`src/rtl/tree_pkg.sv`:
```
// Shared types for the classifier decision-tree walker.
// Default widths, FSM state encoding and the node-memory response layout.
// Imported by the walker and by anything that models node memory.
package tree_pkg;

  localparam int DEF_NODE_W      = 8;
  localparam int DEF_CHILD_CNT_W = 3;
  localparam int DEF_STAT_W      = 16;

  typedef enum logic [2:0] {
    IDLE    = 3'd0,
    FETCH   = 3'd1,
    WAIT    = 3'd2,
    EXPAND  = 3'd3,
    EMIT    = 3'd4,
    POP     = 3'd5,
    POPWAIT = 3'd6,
    DONE    = 3'd7
  } walker_state_e;

  // One node-memory response at the default widths.
  typedef struct packed {
    logic                       is_leaf;
    logic [DEF_NODE_W-1:0]      first_child;
    logic [DEF_CHILD_CNT_W-1:0] num_children;
  } node_resp_t;

endpackage

```
`src/rtl/dfs_tree_walker.sv`:
```
// Purpose: depth-first walk of the decision tree via an external node stack, emitting leaf indices.
// Latency: per node one FETCH cycle plus memory latency; one push per child, pop round trip of 2 cycles.
// Backpressure: holds leaf_valid/leaf_idx stable until leaf_ready; stops with sticky overflow on stk_full.
// Optional: define WALKER_STATS_EN to add nodes_visited / leaves_emitted counters.
module dfs_tree_walker
  import tree_pkg::*;
#(
  parameter int NODE_W      = DEF_NODE_W,
`ifdef WALKER_STATS_EN
  parameter int STAT_W      = DEF_STAT_W,
`endif
  parameter int CHILD_CNT_W = DEF_CHILD_CNT_W
) (
  input  logic                   clk,
  input  logic                   reset,
  input  logic                   start,
  input  logic [NODE_W-1:0]      root_idx,
  output logic                   busy,
  output logic                   done,
  output logic                   overflow,
  output logic                   mem_req,
  output logic [NODE_W-1:0]      mem_addr,
  input  logic                   mem_rvalid,
  input  logic                   mem_is_leaf,
  input  logic [NODE_W-1:0]      mem_first_child,
  input  logic [CHILD_CNT_W-1:0] mem_num_children,
  output logic                   leaf_valid,
  output logic [NODE_W-1:0]      leaf_idx,
  input  logic                   leaf_ready,
  output logic                   stk_push,
  output logic                   stk_pop,
  output logic [NODE_W-1:0]      stk_wdata,
  input  logic [NODE_W-1:0]      stk_rdata,
  input  logic                   stk_just_popped,
  input  logic                   stk_full,
`ifdef WALKER_STATS_EN
  input  logic                   stk_empty,
  output logic [STAT_W-1:0]      nodes_visited,
  output logic [STAT_W-1:0]      leaves_emitted
`else
  input  logic                   stk_empty
`endif
);

  walker_state_e          state_q, state_d;
  logic [NODE_W-1:0]      cur_node_q;
  logic [NODE_W-1:0]      first_child_q;
  logic [CHILD_CNT_W-1:0] k_q;
  logic                   overflow_q;
  logic [NODE_W-1:0]      child_idx;

  // Child index wraps modulo 2^NODE_W by truncation of the sum.
  assign child_idx = first_child_q + NODE_W'(k_q);
  assign overflow  = overflow_q;

  // State register.
  always_ff @(posedge clk) begin
    if (reset) state_q <= IDLE;
    else       state_q <= state_d;
  end

  // Next-state decode and Moore-style outputs.
  always_comb begin
    state_d    = state_q;
    busy       = (state_q != IDLE);
    done       = 1'b0;
    mem_req    = 1'b0;
    mem_addr   = '0;
    leaf_valid = 1'b0;
    leaf_idx   = '0;
    stk_push   = 1'b0;
    stk_pop    = 1'b0;
    stk_wdata  = '0;
    case (state_q)
      IDLE:    if (start) state_d = FETCH;
      FETCH: begin
        mem_req  = 1'b1;
        mem_addr = cur_node_q;
        state_d  = WAIT;
      end
      WAIT: begin
        mem_addr = cur_node_q;
        if (mem_rvalid) begin
          if (mem_is_leaf)                state_d = EMIT;
          else if (mem_num_children == '0) state_d = POP;
          else                            state_d = EXPAND;
        end
      end
      EXPAND: begin
        if (stk_full) begin
          state_d = DONE;
        end else begin
          stk_push  = 1'b1;
          stk_wdata = child_idx;
          if (k_q == '0) state_d = POP;
        end
      end
      EMIT: begin
        leaf_valid = 1'b1;
        leaf_idx   = cur_node_q;
        if (leaf_ready) state_d = POP;
      end
      POP: begin
        if (stk_empty) begin
          state_d = DONE;
        end else begin
          stk_pop = 1'b1;
          state_d = POPWAIT;
        end
      end
      POPWAIT: if (stk_just_popped) state_d = FETCH;
      DONE: begin
        done    = 1'b1;
        state_d = IDLE;
      end
      default: state_d = IDLE;
    endcase
  end

  // Datapath: current node, child expansion counter and sticky overflow.
  always_ff @(posedge clk) begin
    if (reset) begin
      cur_node_q    <= '0;
      first_child_q <= '0;
      k_q           <= '0;
      overflow_q    <= 1'b0;
    end else begin
      case (state_q)
        IDLE: if (start) begin
          cur_node_q <= root_idx;
          overflow_q <= 1'b0;
        end
        WAIT: if (mem_rvalid) begin
          first_child_q <= mem_first_child;
          k_q           <= mem_num_children - CHILD_CNT_W'(1);
        end
        EXPAND: begin
          if (stk_full) overflow_q <= 1'b1;
          else          k_q        <= k_q - CHILD_CNT_W'(1);
        end
        POPWAIT: if (stk_just_popped) cur_node_q <= stk_rdata;
        default: ;
      endcase
    end
  end

`ifdef WALKER_STATS_EN
  // Saturating visit and leaf-transfer counters, cleared per traversal.
  always_ff @(posedge clk) begin
    if (reset || (state_q == IDLE && start)) begin
      nodes_visited  <= '0;
      leaves_emitted <= '0;
    end else begin
      if (state_q == WAIT && mem_rvalid && nodes_visited != '1)
        nodes_visited <= nodes_visited + STAT_W'(1);
      if (state_q == EMIT && leaf_ready && leaves_emitted != '1)
        leaves_emitted <= leaves_emitted + STAT_W'(1);
    end
  end
`endif

endmodule

```
`config.mk`:
```
export PLATFORM = ihp-sg13g2
export DESIGN_NAME = dfs_tree_walker
export DESIGN_NICKNAME = d
export VERILOG_FILES = /design/src/rtl/tree_pkg.sv /design/src/rtl/dfs_tree_walker.sv
export SDC_FILE = /design/constraint.sdc
export NUM_CORES = 1
export LEC_CHECK = 0
export BUFFER_PORTS_ARGS = -buffer_cell sg13g2_buf_2
export CAP_MARGIN = 10
export CORE_ASPECT_RATIO = 0.75
export CORE_MARGIN = 20
export CORE_UTILIZATION = 52
export DETAILED_ROUTE_END_ITERATION = 16
export PLACE_DENSITY_LB_ADDON = 0.3
export SYNTH_ARGS = -nofsm -noshare
export SYNTH_HDL_FRONTEND = slang
export SYNTH_SLANG_ARGS = --single-unit
```
`constraint.sdc`:
```
create_clock -name clk -period 1.3 [get_ports clk]
set_clock_uncertainty 0.15 [all_clocks]
set_input_delay 0.26 -clock clk [delete_from_list [all_inputs] [get_ports clk]]
set_output_delay 0.26 -clock clk [all_outputs]
set_load 0.02 [all_outputs]
```
[Word level (Yosys, flattened, before mapping)]
Cells that the tools add are included.
Widths: inputs -> output; s select.
Word-level totals
  register bits after elaboration: 23
  input bits: 36
  output and inout bits: 31
  logic and storage cells: 65
Operators by class
  add/sub/neg operators: 3
  equal/unequal tests: 14
  multiplexer cells: 30
  reductions and logical operators: 13
Operators by type and width (count)
  $mux 8: 6
  $mux 3: 10
  $pmux 3 s8: 1
  $pmux 8 s2: 1
  $eq 3x3->1 const B: 4
  $ne 2x2->1 const B: 6
  $mux 1: 10
  $logic_not 3->1: 3
  $reduce_and 3->1: 3
  $add 8x3->8: 1
  $eq 3x2->1 const B: 2
  $pmux 3 s2: 1
  $reduce_bool 2->1: 3
  $sub 3x1->3 const B: 2
  $reduce_and 5->1: 1
  $eq 3x1->1 const B: 1
  $ne 3x3->1 const B: 1
  $reduce_bool 3->1: 1
  $pmux 1 s2: 1
  $reduce_and 2->1: 1
  $reduce_or 2->1: 1

[Depth between registers and ports, before layout]
Gate-level depths: netlist of run 1.
  word-level depth: 5
  depth in mapped cells: 8
  depth with buffers taken out: 5

[Least setup slack after synthesis of run 1]
OpenSTA, ideal clock, no wires.
  path kind: reg2out
  start: reg k_q[0]
  end: out stk_wdata[5]
  arrival time: 898 ps
  data required time: 890 ps
  path slack: -8 ps
  stages on the path, launching flop included: 6
  path buffers: 1
  cells stage by stage: dfrbpq_1 and2_1 a221oi_1 buf_1 nor3_1 mux2_1
Between the ends
  word-level cells in the longest chain between the ends: 3
Ends and longest elaborated chain
  start: declaration: line dfs_tree_walker.sv:48  | logic [CHILD_CNT_W-1:0] k_q;
  start signal: assignment: line dfs_tree_walker.sv:135  | k_q <= mem_num_children - CHILD_CNT_W'(1);
  start signal: assignment: line dfs_tree_walker.sv:139  | else k_q <= k_q - CHILD_CNT_W'(1);
  $add 8x3->8: line dfs_tree_walker.sv:53  | assign child_idx = first_child_q + NODE_W'(k_q);
  $mux 8: line dfs_tree_walker.sv:90  | if (stk_full) begin
  $mux 8: line dfs_tree_walker.sv:74  | case (state_q)
  end: declaration: line dfs_tree_walker.sv:32  | output logic [NODE_W-1:0] stk_wdata,
Every way passes these cells.

[Final worst setup path of run 1]
  start: reg state_q[2]
  end: out stk_wdata[4]
Between the ends
  word-level cells in the longest chain between the ends: 2
Ends and longest elaborated chain
  start: declaration: line dfs_tree_walker.sv:45  | walker_state_e state_q, state_d;
  start signal: assignment: line dfs_tree_walker.sv:59  | else state_q <= state_d;
  $eq 3x2->1: line dfs_tree_walker.sv:74
  $mux 8: line dfs_tree_walker.sv:74
Every way passes these cells.

==> impl_metrics.csv, run 1 <==
group,metric,value,unit
outcome,outcome,"finished with violations",
outcome,violations,"setup timing",
layout,regArea,1138,sq um
drt,drt_iter0_markers,277,
sta,worst_pin_slew,0.2555,ns
clock_network,cts_tree,"done",
power_and_ir_drop,power_density,530.2,nW/um^2
global_routing,grt_pass1_vias,2150,
sta,fin_crit,1.572,ns
global_routing,grt_antenna_before_repair,0,
power_and_ir_drop,report.power.total,2.673,mW
drt,wl,11.22,mm
sta,timing.final.crit_share,120.9,%
logic_synthesis,syn_area_per_cell,14.10,sq um
drt,detail-route-antenna-nets,0,
floorplan,core,5768,sq um
sta,hold_viol_final,0,
sta,finalSetupViolCount,40,
power_and_ir_drop,p_int,1.826,mW
logic_synthesis,synth_ff_type,"dfrbpq_1",
placed_design,gp_congestion,0.5263,
drt,via_count,2317,
layout,post-route-cell-area,5042,sq um
sta,drv_fanout,0,
placed_design,dpl.hpwl,6.096,mm
floorplan,die_w,130,microns
power_and_ir_drop,power.switching,847.0,uW
worst_setup_path,r2r_end,"cur_node_q[2]$_SDFFE_PP0P_",
global_routing,grt_max_degree,9,
flow_run,drv_cap,0,
floorplan,rows,17,
drt,firstDrtPassIters,4,
worst_setup_path,worstPathMaxFanout,6,
clock_network,clock_sink_count,23,
logic_synthesis,syn_inst,224,
clock_network,h-tree-depth,2,
worst_setup_path,rrSetupSlack,-0.08,ns
global_routing,track_usage,8.885,%
clock_network,root_buffer,"buf_4",
logic_synthesis,synth_cell_types,29,
worst_setup_path,r2r_cells,9,
sta,rsz0062_at_grt,"yes",
clock_network,cts_buffers,5,
layout,antenna_cells,0,
layout,drive_above_1_share,36.29,%
worst_hold_path,hold_path_class,"input port to flip-flop",
clock_network,clockBufferDepth,2,
clock_network,cts_hold_buffers,0,
logic_synthesis,ys_seq_area_share,35.67,%
floorplan,pin_count,67,
floorplan,die_height,107.5,microns
worst_setup_path,crit_type,"flip-flop to primary output",
placed_design,io_buffers,66,
floorplan,dieArea,13980,sq um
worst_setup_path,arrival,1.16,ns
worst_setup_path,required,0.89,ns
power_and_ir_drop,p_leak,102.7,nW
drt,drc_errors,0,
layout,final_nets,409,
layout,area_delta_synth_final,59.62,%
sta,drv_slew,0,
worst_setup_path,crit_end,"stk_wdata[4]",
logic_synthesis,yosysWarnings,1,
floorplan,taps,0,
logic_synthesis,synth_seq_cells,23,
global_routing,grt_overflow_total,0,
sta,relSlewSlack,89.81,%
drt,routed_via_density,6.228,
sta,fmax,636.1,MHz
floorplan,initial_utilization,54.77,%
global_routing,grt_pass1_wl,13.80,mm
sta,setup_ws,-0.2720,ns
power_and_ir_drop,comb_power_share,44.5,%
worst_setup_path,critPathLaunch,"state_q[2]$_SDFFE_PP0P_",
power_and_ir_drop,clockPowerShare,12.0,%
clock_network,clkLatencyLatePin,0.20,ns
power_and_ir_drop,seq_power_share,43.5,%
drt,drt-wirelength-per-cell,30.16,microns
power_and_ir_drop,ir_worst_vdd,5799,uV
worst_setup_path,r2r_start,"state_q[2]$_SDFFE_PP0P_",
power_and_ir_drop,switching_share,31.68,%
worst_setup_path,startpoint_type,"flip-flop",
placed_design,placed_cell_area,4164,sq um
layout,num-fill-cells,169,
logic_synthesis,netlist_area,3159,sq um
worst_setup_path,end_kind,"primary output",
clock_network,clkSlewWorstSetupHoldPaths,0.05,ns
layout,multi_input_area,1965,sq um
-- critical path, cell delays in order, from the launching register on --
cell and delay (ns):
dfrbpq_2 0.20, nand3b_1 0.14, or2_2 0.18, buf_4 0.10, inv_8 0.03, and2_1 0.09, mux2_1 0.13, buf_8 0.09
-- state kept, by name, summed over array words and instances (netlist names) --
register       flops
k_q                3
state_q            3
cur_node_q         8
overflow           1
first_child_q      8
-- cell usage after synthesis (all sizes together), types with 2 or more instances --
library cell	n	area (sq um)
nand2	26	188.7
and2	25	226.8
nor3	25	226.8
dfrbpq	23	1127
a21oi	22	199.6
buf	15	156.0
mux2	14	254.0
nor2	13	97.98
inv	9	61.69
a221oi	7	101.6
o21ai	7	63.50
xnor2	6	87.09
nand2b	5	45.36
nand3	5	45.36
a21o	4	50.80
or2	4	36.29
or3	4	50.80
and3	3	38.10
nand3b	2	25.40
-- area by class of cell --
cell class                 instances  area share [%]
tie                               23           3.311
multi-input combinational        176           38.97
inverter                           9           1.403
sequential                        23           22.56
timing repair buffer             135           32.21
clock inverter                     1          0.1080
clock buffer                       5           1.439
-- cell usage in the layout, fill, tap and decap left out, types with 2 or more instances in the layout --
cell      count
a221oi_1      7
nor2_2        6
buf_1        46
tiehi        23
buf_2        56
nand3b_1      2
a21oi_1      21
or3_1         4
mux2_2        2
nor3_2       16
nand3_1       5
dfrbpq_1     17
or2_1         3
buf_4         7
and3_1        2
buf_8        30
inv_1         6
nand2_1      23
dfrbpq_2      6
and2_1       24
nor3_1        9
nand2b_1      5
inv_2         2
a21o_1        4
mux2_1       12
xnor2_1       6
nor2_1        7
o21ai_1       7
nand2_2       3
-- stage by stage --
stage / hold WS, ns / instances / worst slack (ns) / utilization (%) / TNS (ns)
floorplan: 0.1282 / 246 / 0.004806 / - / 0
global placement: 0.1372 / 341 / 0.001448 / 72.19 / 0
detailed placement: 0.1409 / 341 / -0.05221 / 72.19 / -0.06590
CTS: 0.07681 / 369 / -0.2241 / 81.82 / -2.604
global route: 0.07841 / 372 / -0.3208 / 87.42 / -6.069
finish: 0.07875 / 372 / -0.2720 / 87.42 / -3.788
-- timing repair --
action,CTS,global route
setup buffers,23,12
setup endpoints to repair,37,51
pin swaps,16,14
resized for setup,43,47
-- worst min-delay path by stage --
stage | cells past startpoint | endpoint | from | slack, ns
finish | 3 | first_child_q[7]$_SDFFE_PP0P_ | mem_first_child[7] | 0.08
global route | 3 | first_child_q[4]$_SDFFE_PP0P_ | mem_first_child[4] | 0.08
CTS | 3 | first_child_q[7]$_SDFFE_PP0P_ | mem_first_child[7] | 0.08
detailed placement | 2 | overflow$_SDFFE_PP0P_ | overflow$_SDFFE_PP0P_ | 0.14
global placement | 2 | overflow$_SDFFE_PP0P_ | overflow$_SDFFE_PP0P_ | 0.14
floorplan | 2 | cur_node_q[0]$_SDFFE_PP0P_ | cur_node_q[0]$_SDFFE_PP0P_ | 0.13
-- cell families after synthesis --
logic type	share of synthesized area (%)
buf+inv	6.893
simple gates	31.71
other cells	0.2298
mux	9.248
xor+xnor	2.757
compound gates	13.50
flops	35.67
-- metal layers --
| layer | GRT usage (%) | vias to the layer above | wire length [microns] |
|---|---|---|---|
| Metal5 | 0 | - | 19 |
| Metal4 | 0.7576 | 2 | 1319 |
| Metal3 | 13.21 | 165 | 4364 |
| Metal2 | 23.45 | 1087 | 5515 |
| Metal1 | - | 1063 | - |
-- power by group through the flow --
stage / registers, mW / clock network [mW] / logic, mW
after detailed placement: 1.16 / 0 / 0.806
after CTS: 1.15 / 0.308 / 0.946
after global placement: 1.16 / 0 / 0.790
after global routing: 1.17 / 0.343 / 1.25
final: 1.16 / 0.320 / 1.19
after floorplan: 1.16 / 0 / 0.495
No activity file was read; power rests on OpenSTA's default activity.
==> inputs of run 2 (changes only) <==
--- a/config.mk
+++ b/config.mk
@@ -9,7 +9,7 @@
 export CAP_MARGIN = 10
 export CORE_ASPECT_RATIO = 0.75
 export CORE_MARGIN = 20
-export CORE_UTILIZATION = 52
+export CORE_UTILIZATION = 50
 export DETAILED_ROUTE_END_ITERATION = 16
 export PLACE_DENSITY_LB_ADDON = 0.3
 export SYNTH_ARGS = -nofsm -noshare
==> impl_metrics.csv, run 2 (synthesis results as in run 1) <==
group,metric,value,unit
clock_network,cts_tree,"done",
sta,drv_fanout,0,
drt,drt_iter0_markers,324,
layout,area_delta_synth_final,70.94,%
global_routing,grt_max_degree,9,
clock_network,h-tree-depth,2,
layout,top_regs,"cur_node_q: 8 flops, first_child_q: 8 flops",
worst_setup_path,cpMaxStageDelayCell,"dfrbpq_1",
clock_network,clkSlewWorstSetupHoldPaths,0.05,ns
worst_setup_path,arrival,1.28,ns
power_and_ir_drop,report.power.total,2.914,mW
worst_setup_path,required,0.89,ns
sta,setup_ws,-0.3936,ns
worst_setup_path,crit_chain,"a221oi_1 -> buf_2 -> nor3_1 -> mux2_1 -> buf_2",
layout,final_common_cell,"buf_2",
placed_design,gp_congestion,0.5015,
drt,drt-wirelength-per-cell,34.42,microns
sta,timing.final.crit_share,130.3,%
layout,antenna_cells,0,
drt,routed_via_density,6.754,
sta,worst_pin_slew,0.2432,ns
clock_network,clkLatencyLatePin,0.21,ns
power_and_ir_drop,p_leak,100.3,nW
floorplan,dieArea,14340,sq um
floorplan,pin_count,67,
drt,via_count,2499,
floorplan,die_height,108.8,microns
worst_setup_path,critPathTopFamily,"flip-flops",
worst_setup_path,cpMostUsedCell,"buf_2",
global_routing,grt_pass1_vias,2124,
drt,firstDrtPassIters,4,
sta,fin_crit,1.694,ns
layout,post-route-cell-area,5400,sq um
clock_network,clockBufferDepth,2,
outcome,violations,"setup timing",
placed_design,dpl.hpwl,6.576,mm
outcome,outcome,"finished with violations",
sta,relSlewSlack,90.30,%
placed_design,io_buffers,66,
floorplan,rows,17,
drt,detail-route-antenna-nets,0,
floorplan,taps,0,
worst_setup_path,cpPeakStageDelay,0.28,ns
floorplan,initial_utilization,53.90,%
floorplan,die_w,131.8,microns
sta,fmax,590.4,MHz
worst_setup_path,crit_buf_inv,2,
clock_network,cts_hold_buffers,0,
layout,final_nets,407,
layout,mostFrequentLayoutCells,"57 x buf_2, 35 x buf_8, 33 x buf_1",
worst_setup_path,startpoint_type,"flip-flop",
worst_setup_path,end_kind,"primary output",
sta,hold_viol_final,0,
clock_network,cts_buffers,5,
worst_hold_path,hold_path_class,"input port to flip-flop",
global_routing,grt_antenna_before_repair,0,
worst_setup_path,worstPathMaxFanout,6,
clock_network,clock_sink_count,23,
global_routing,track_usage,9.277,%
flow_run,drv_cap,0,
worst_setup_path,crit_type,"flip-flop to primary output",
drt,wl,12.73,mm
sta,finalSetupViolCount,51,
power_and_ir_drop,ir_worst_vdd,9380,uV
drt,drc_errors,0,
floorplan,core,5861,sq um
sta,drv_slew,0,
power_and_ir_drop,power_density,539.6,nW/um^2
global_routing,grt_pass1_wl,15.09,mm
sta,rsz0062_at_grt,"yes",
placed_design,placed_cell_area,4146,sq um
global_routing,grt_overflow_total,0,
clock_network,root_buffer,"buf_4",
layout,drive_above_1_share,42.16,%
[run 2: changes by cell type in the layout (fill, tap and decap cells not counted), moves of 4 or more]
cell,change
buf_8,+5
buf_1,-13
buf_16,+6
nor3_2,+4
nor3_1,-4
[run 2: routing by layer]
| layer | GRT usage, % | up-vias | wire (microns) |
|---|---|---|---|
| Metal5 | 0 | - | 26 |
| Metal4 | 0.6779 | 8 | 1403 |
| Metal3 | 12.78 | 218 | 4905 |
| Metal2 | 25.31 | 1211 | 6397 |
| Metal1 | - | 1062 | - |
[run 2: layout make-up]
cell class,count,area [sq um]
tie,23,166.9
timing repair buffer,133,1914
multi-input combinational,176,2028
clock inverter,1,5.443
sequential,23,1138
inverter,9,74.39
fill,142,460.9
clock buffer,5,72.58
[run 2: worst paths after layout]
kind	endpoint	depth (start not counted)	slack [ns]	startpoint
worst max-delay path	stk_wdata[4]	5	-0.39	k_q[2]$_SDFFE_PP0P_
worst min-delay path	first_child_q[2]$_SDFFE_PP0P_	3	0.08	mem_first_child[2]
worst max register to register	state_q[1]$_SDFFE_PP0P_	8	-0.16	state_q[0]$_SDFFE_PP0P_
worst min register to register	cur_node_q[4]$_SDFFE_PP0P_	2	0.18	cur_node_q[4]$_SDFFE_PP0P_
[run 2: stage by stage]
stage | instances | TNS [ns] | util (%) | worst slack [ns] | hold WS, ns
after floorplan | 246 | 0 | - | 0.004806 | 0.1282
after global placement | 342 | -0.02729 | 70.74 | -0.007586 | 0.1300
after detailed placement | 342 | -0.1870 | 70.74 | -0.04658 | 0.1352
after CTS | 357 | -3.388 | 81.61 | -0.2340 | 0.07731
after global routing | 370 | -10.93 | 92.14 | -0.4421 | 0.06801
final | 370 | -8.214 | 92.14 | -0.3936 | 0.07667
[run 2: timing repair]
item / in CTS / in global routing
endpoints found under the setup margin: 35 / 42
gates cloned: 0 / 0
pin swaps: 17 / 20
setup buffers: 9 / 17
gates resized for setup: 58 / 65
[run 2: worst min-delay path, stage by stage]
cell	delay, ns
buf_2	0.06
nand2_1	0.03
a21oi_1	0.05
[run 2: report_power, final]
part	internal, mW	total, mW	switching (mW)
Sequential	1.11	1.17	0.0639
Combinational	0.716	1.41	0.691
Clock	0.145	0.334	0.189
==> inputs of run 3 (changes only) <==
--- a/config.mk
+++ b/config.mk
@@ -9,9 +9,10 @@
 export CAP_MARGIN = 10
 export CORE_ASPECT_RATIO = 0.75
 export CORE_MARGIN = 20
-export CORE_UTILIZATION = 50
+export CORE_UTILIZATION = 44
 export DETAILED_ROUTE_END_ITERATION = 16
 export PLACE_DENSITY_LB_ADDON = 0.3
+export SKIP_LAST_GASP = 1
 export SYNTH_ARGS = -nofsm -noshare
 export SYNTH_HDL_FRONTEND = slang
 export SYNTH_SLANG_ARGS = --single-unit
==> constraint.sdc (replaced) <==
create_clock -name clk -period 1.3 [get_ports clk]
set_clock_uncertainty 0.15 [all_clocks]
set_input_delay 0.195 -clock clk [delete_from_list [all_inputs] [get_ports clk]]
set_output_delay 0.195 -clock clk [all_outputs]
set_load 0.02 [all_outputs]
==> impl_metrics.csv, run 3 (synthesis results as in run 1) <==
group,metric,value,unit
layout,drive_above_1_share,30.51,%
flow_run,drv_cap,0,
layout,top_regs,"cur_node_q: 8 flops, first_child_q: 8 flops",
worst_setup_path,critPathTopFamily,"simple AND/OR/NAND/NOR gates",
drt,routed_via_density,5.404,
sta,setup_ws,-0.1672,ns
clock_network,cts_buffers,5,
worst_setup_path,cpPeakStageDelay,0.20,ns
placed_design,placed_cell_area,4079,sq um
sta,setup_tns,-0.9300,ns
worst_setup_path,startpoint_type,"flip-flop",
worst_setup_path,rrSetupSlack,0.04,ns
floorplan,taps,0,
outcome,violations,"setup timing",
sta,timing.final.crit_share,112.9,%
layout,mostFrequentLayoutCells,"56 x buf_2, 33 x buf_1, 25 x nand2_1, 25 x buf_8, 24 x and2_1",
power_and_ir_drop,report.power.total,2.483,mW
clock_network,clkSlewWorstSetupHoldPaths,0.04,ns
worst_setup_path,arrival,1.12,ns
drt,firstDrtPassIters,4,
global_routing,track_usage,7.228,%
clock_network,clock_sink_count,23,
placed_design,placedCellCount,333,
sta,fin_crit,1.467,ns
global_routing,grt_pass1_wl,12.84,mm
placed_design,dp_slack,0.03739,ns
layout,post-route-cell-area,4756,sq um
clock_network,clockBufferDepth,2,
worst_setup_path,cpMaxStageDelayCell,"mux2_1",
worst_setup_path,worst-path-stages,6,
drt,drt_iter0_markers,95,
sta,hold_viol_final,0,
global_routing,grt_max_degree,9,
placed_design,dpl.hpwl,6.249,mm
layout,final_common_cell,"buf_2",
worst_setup_path,crit_type,"flip-flop to primary output",
floorplan,dieArea,15630,sq um
global_routing,grt_antenna_before_repair,0,
floorplan,die_height,113.4,microns
worst_hold_path,hold_path_class,"input port to flip-flop",
floorplan,core,6630,sq um
layout,final_nets,391,
worst_setup_path,r2r_cells,7,
clock_network,root_buffer,"buf_4",
worst_setup_path,r2r_start,"state_q[0]$_SDFFE_PP0P_",
layout,area_delta_synth_final,50.55,%
sta,rsz0062_at_grt,"yes",
floorplan,pin_count,67,
worst_setup_path,r2r_end,"first_child_q[2]$_SDFFE_PP0P_",
global_routing,grt_overflow_total,0,
clock_network,clkLatencyLatePin,0.19,ns
outcome,outcome,"finished with violations",
worst_setup_path,required,0.95,ns
layout,num-fill-cells,306,
drt,drt-wirelength-per-cell,23.56,microns
sta,fmax,681.6,MHz
layout,post-route-util,71.73,%
sta,drv_slew,0,
worst_setup_path,crit_end,"stk_wdata[5]",
worst_setup_path,crit_buf_inv,2,
global_routing,grt_pass1_vias,2077,
sta,worst_pin_slew,0.2208,ns
drt,detail-route-antenna-nets,0,
layout,antenna_cells,0,
worst_setup_path,worstPathMaxFanout,7,
sta,relSlewSlack,91.19,%
drt,drc_errors,0,
drt,wl,8.339,mm
worst_setup_path,end_kind,"primary output",
sta,timing.hold.ws,0.02203,ns
clock_network,h-tree-depth,2,
placed_design,gp_congestion,0.5307,
placed_design,io_buffers,66,
floorplan,initial_utilization,47.65,%
power_and_ir_drop,p_leak,161.2,nW
floorplan,rows,18,
worst_hold_path,hold_start,"mem_first_child[3]",
power_and_ir_drop,power_density,522.1,nW/um^2
sta,drv_fanout,0,
clock_network,cts_tree,"done",
power_and_ir_drop,ir_worst_vdd,3752,uV
sta,finalSetupViolCount,8,
drt,via_count,1913,
layout,layoutNonFillerInstCount,354,
worst_setup_path,critPathLaunch,"first_child_q[0]$_SDFFE_PP0P_",
worst_setup_path,crit_chain,"and2_2 -> a221oi_1 -> buf_2 -> nor3_2 -> mux2_1 -> buf_8",
clock_network,cts_hold_buffers,0,
floorplan,die_w,137.8,microns
[run 3: changes by cell type in the layout (fill, tap and decap cells not counted), moves of 3 or more]
cell     before  now
a21oi_2       3    0
nand2_2       6    1
nand2_1      20   25
and2_2        4    1
nor2_2        5    2
nor3_1        5   20
nor2_1        8   11
and2_1       21   24
a21oi_1      19   22
nor3_2       20    5
buf_16        7    2
buf_8        35   25
[run 3: layer usage]
metal	vias up	global-route usage (%)	wire, microns
Metal1	1023	-	-
Metal2	868	18.32	4542
Metal3	22	11.57	3701
Metal4	0	0	95
Metal5	-	0	0
[run 3: timing repair]
item,in CTS,in global routing
setup buffers,13,7
pin swaps,13,10
resized for setup,35,28
setup endpoints to repair,28,49
[run 3: worst min path at each step]
stage | slack [ns] | cells after the start | end
after global placement | 0.14 | 2 | overflow$_SDFFE_PP0P_
after floorplan | 0.13 | 2 | cur_node_q[0]$_SDFFE_PP0P_
after global routing | 0.01 | 3 | first_child_q[1]$_SDFFE_PP0P_
after detailed placement | 0.15 | 2 | cur_node_q[3]$_SDFFE_PP0P_
after CTS | 0.02 | 3 | first_child_q[1]$_SDFFE_PP0P_
final | 0.02 | 3 | first_child_q[3]$_SDFFE_PP0P_
[run 3: layout make-up]
class	instances	area [sq um]	area share, %
multi-input combinational	176	1856	39.03
inverter	9	76.20	1.602
timing repair buffer	117	1442	30.33
tie	23	166.9	3.510
sequential	23	1136	23.88
clock inverter	1	5.443	0.1145
clock buffer	5	72.58	1.526
[run 3: worst min-delay path: cells and delay by family]
kind / cells / cell delay [ns]
AOI/OAI and AO/OA: 1 / 0.05
buffers and inverters: 1 / 0.06
and+or+nand+nor: 1 / 0.03
[run 3: power by group]
| group | total (mW) | switching, mW | internal (mW) |
|---|---|---|---|
| logic | 1.03 | 0.498 | 0.533 |
| clock network | 0.292 | 0.148 | 0.144 |
| registers | 1.16 | 0.0515 | 1.11 |
| total | 2.48 | 0.697 | 1.79 |
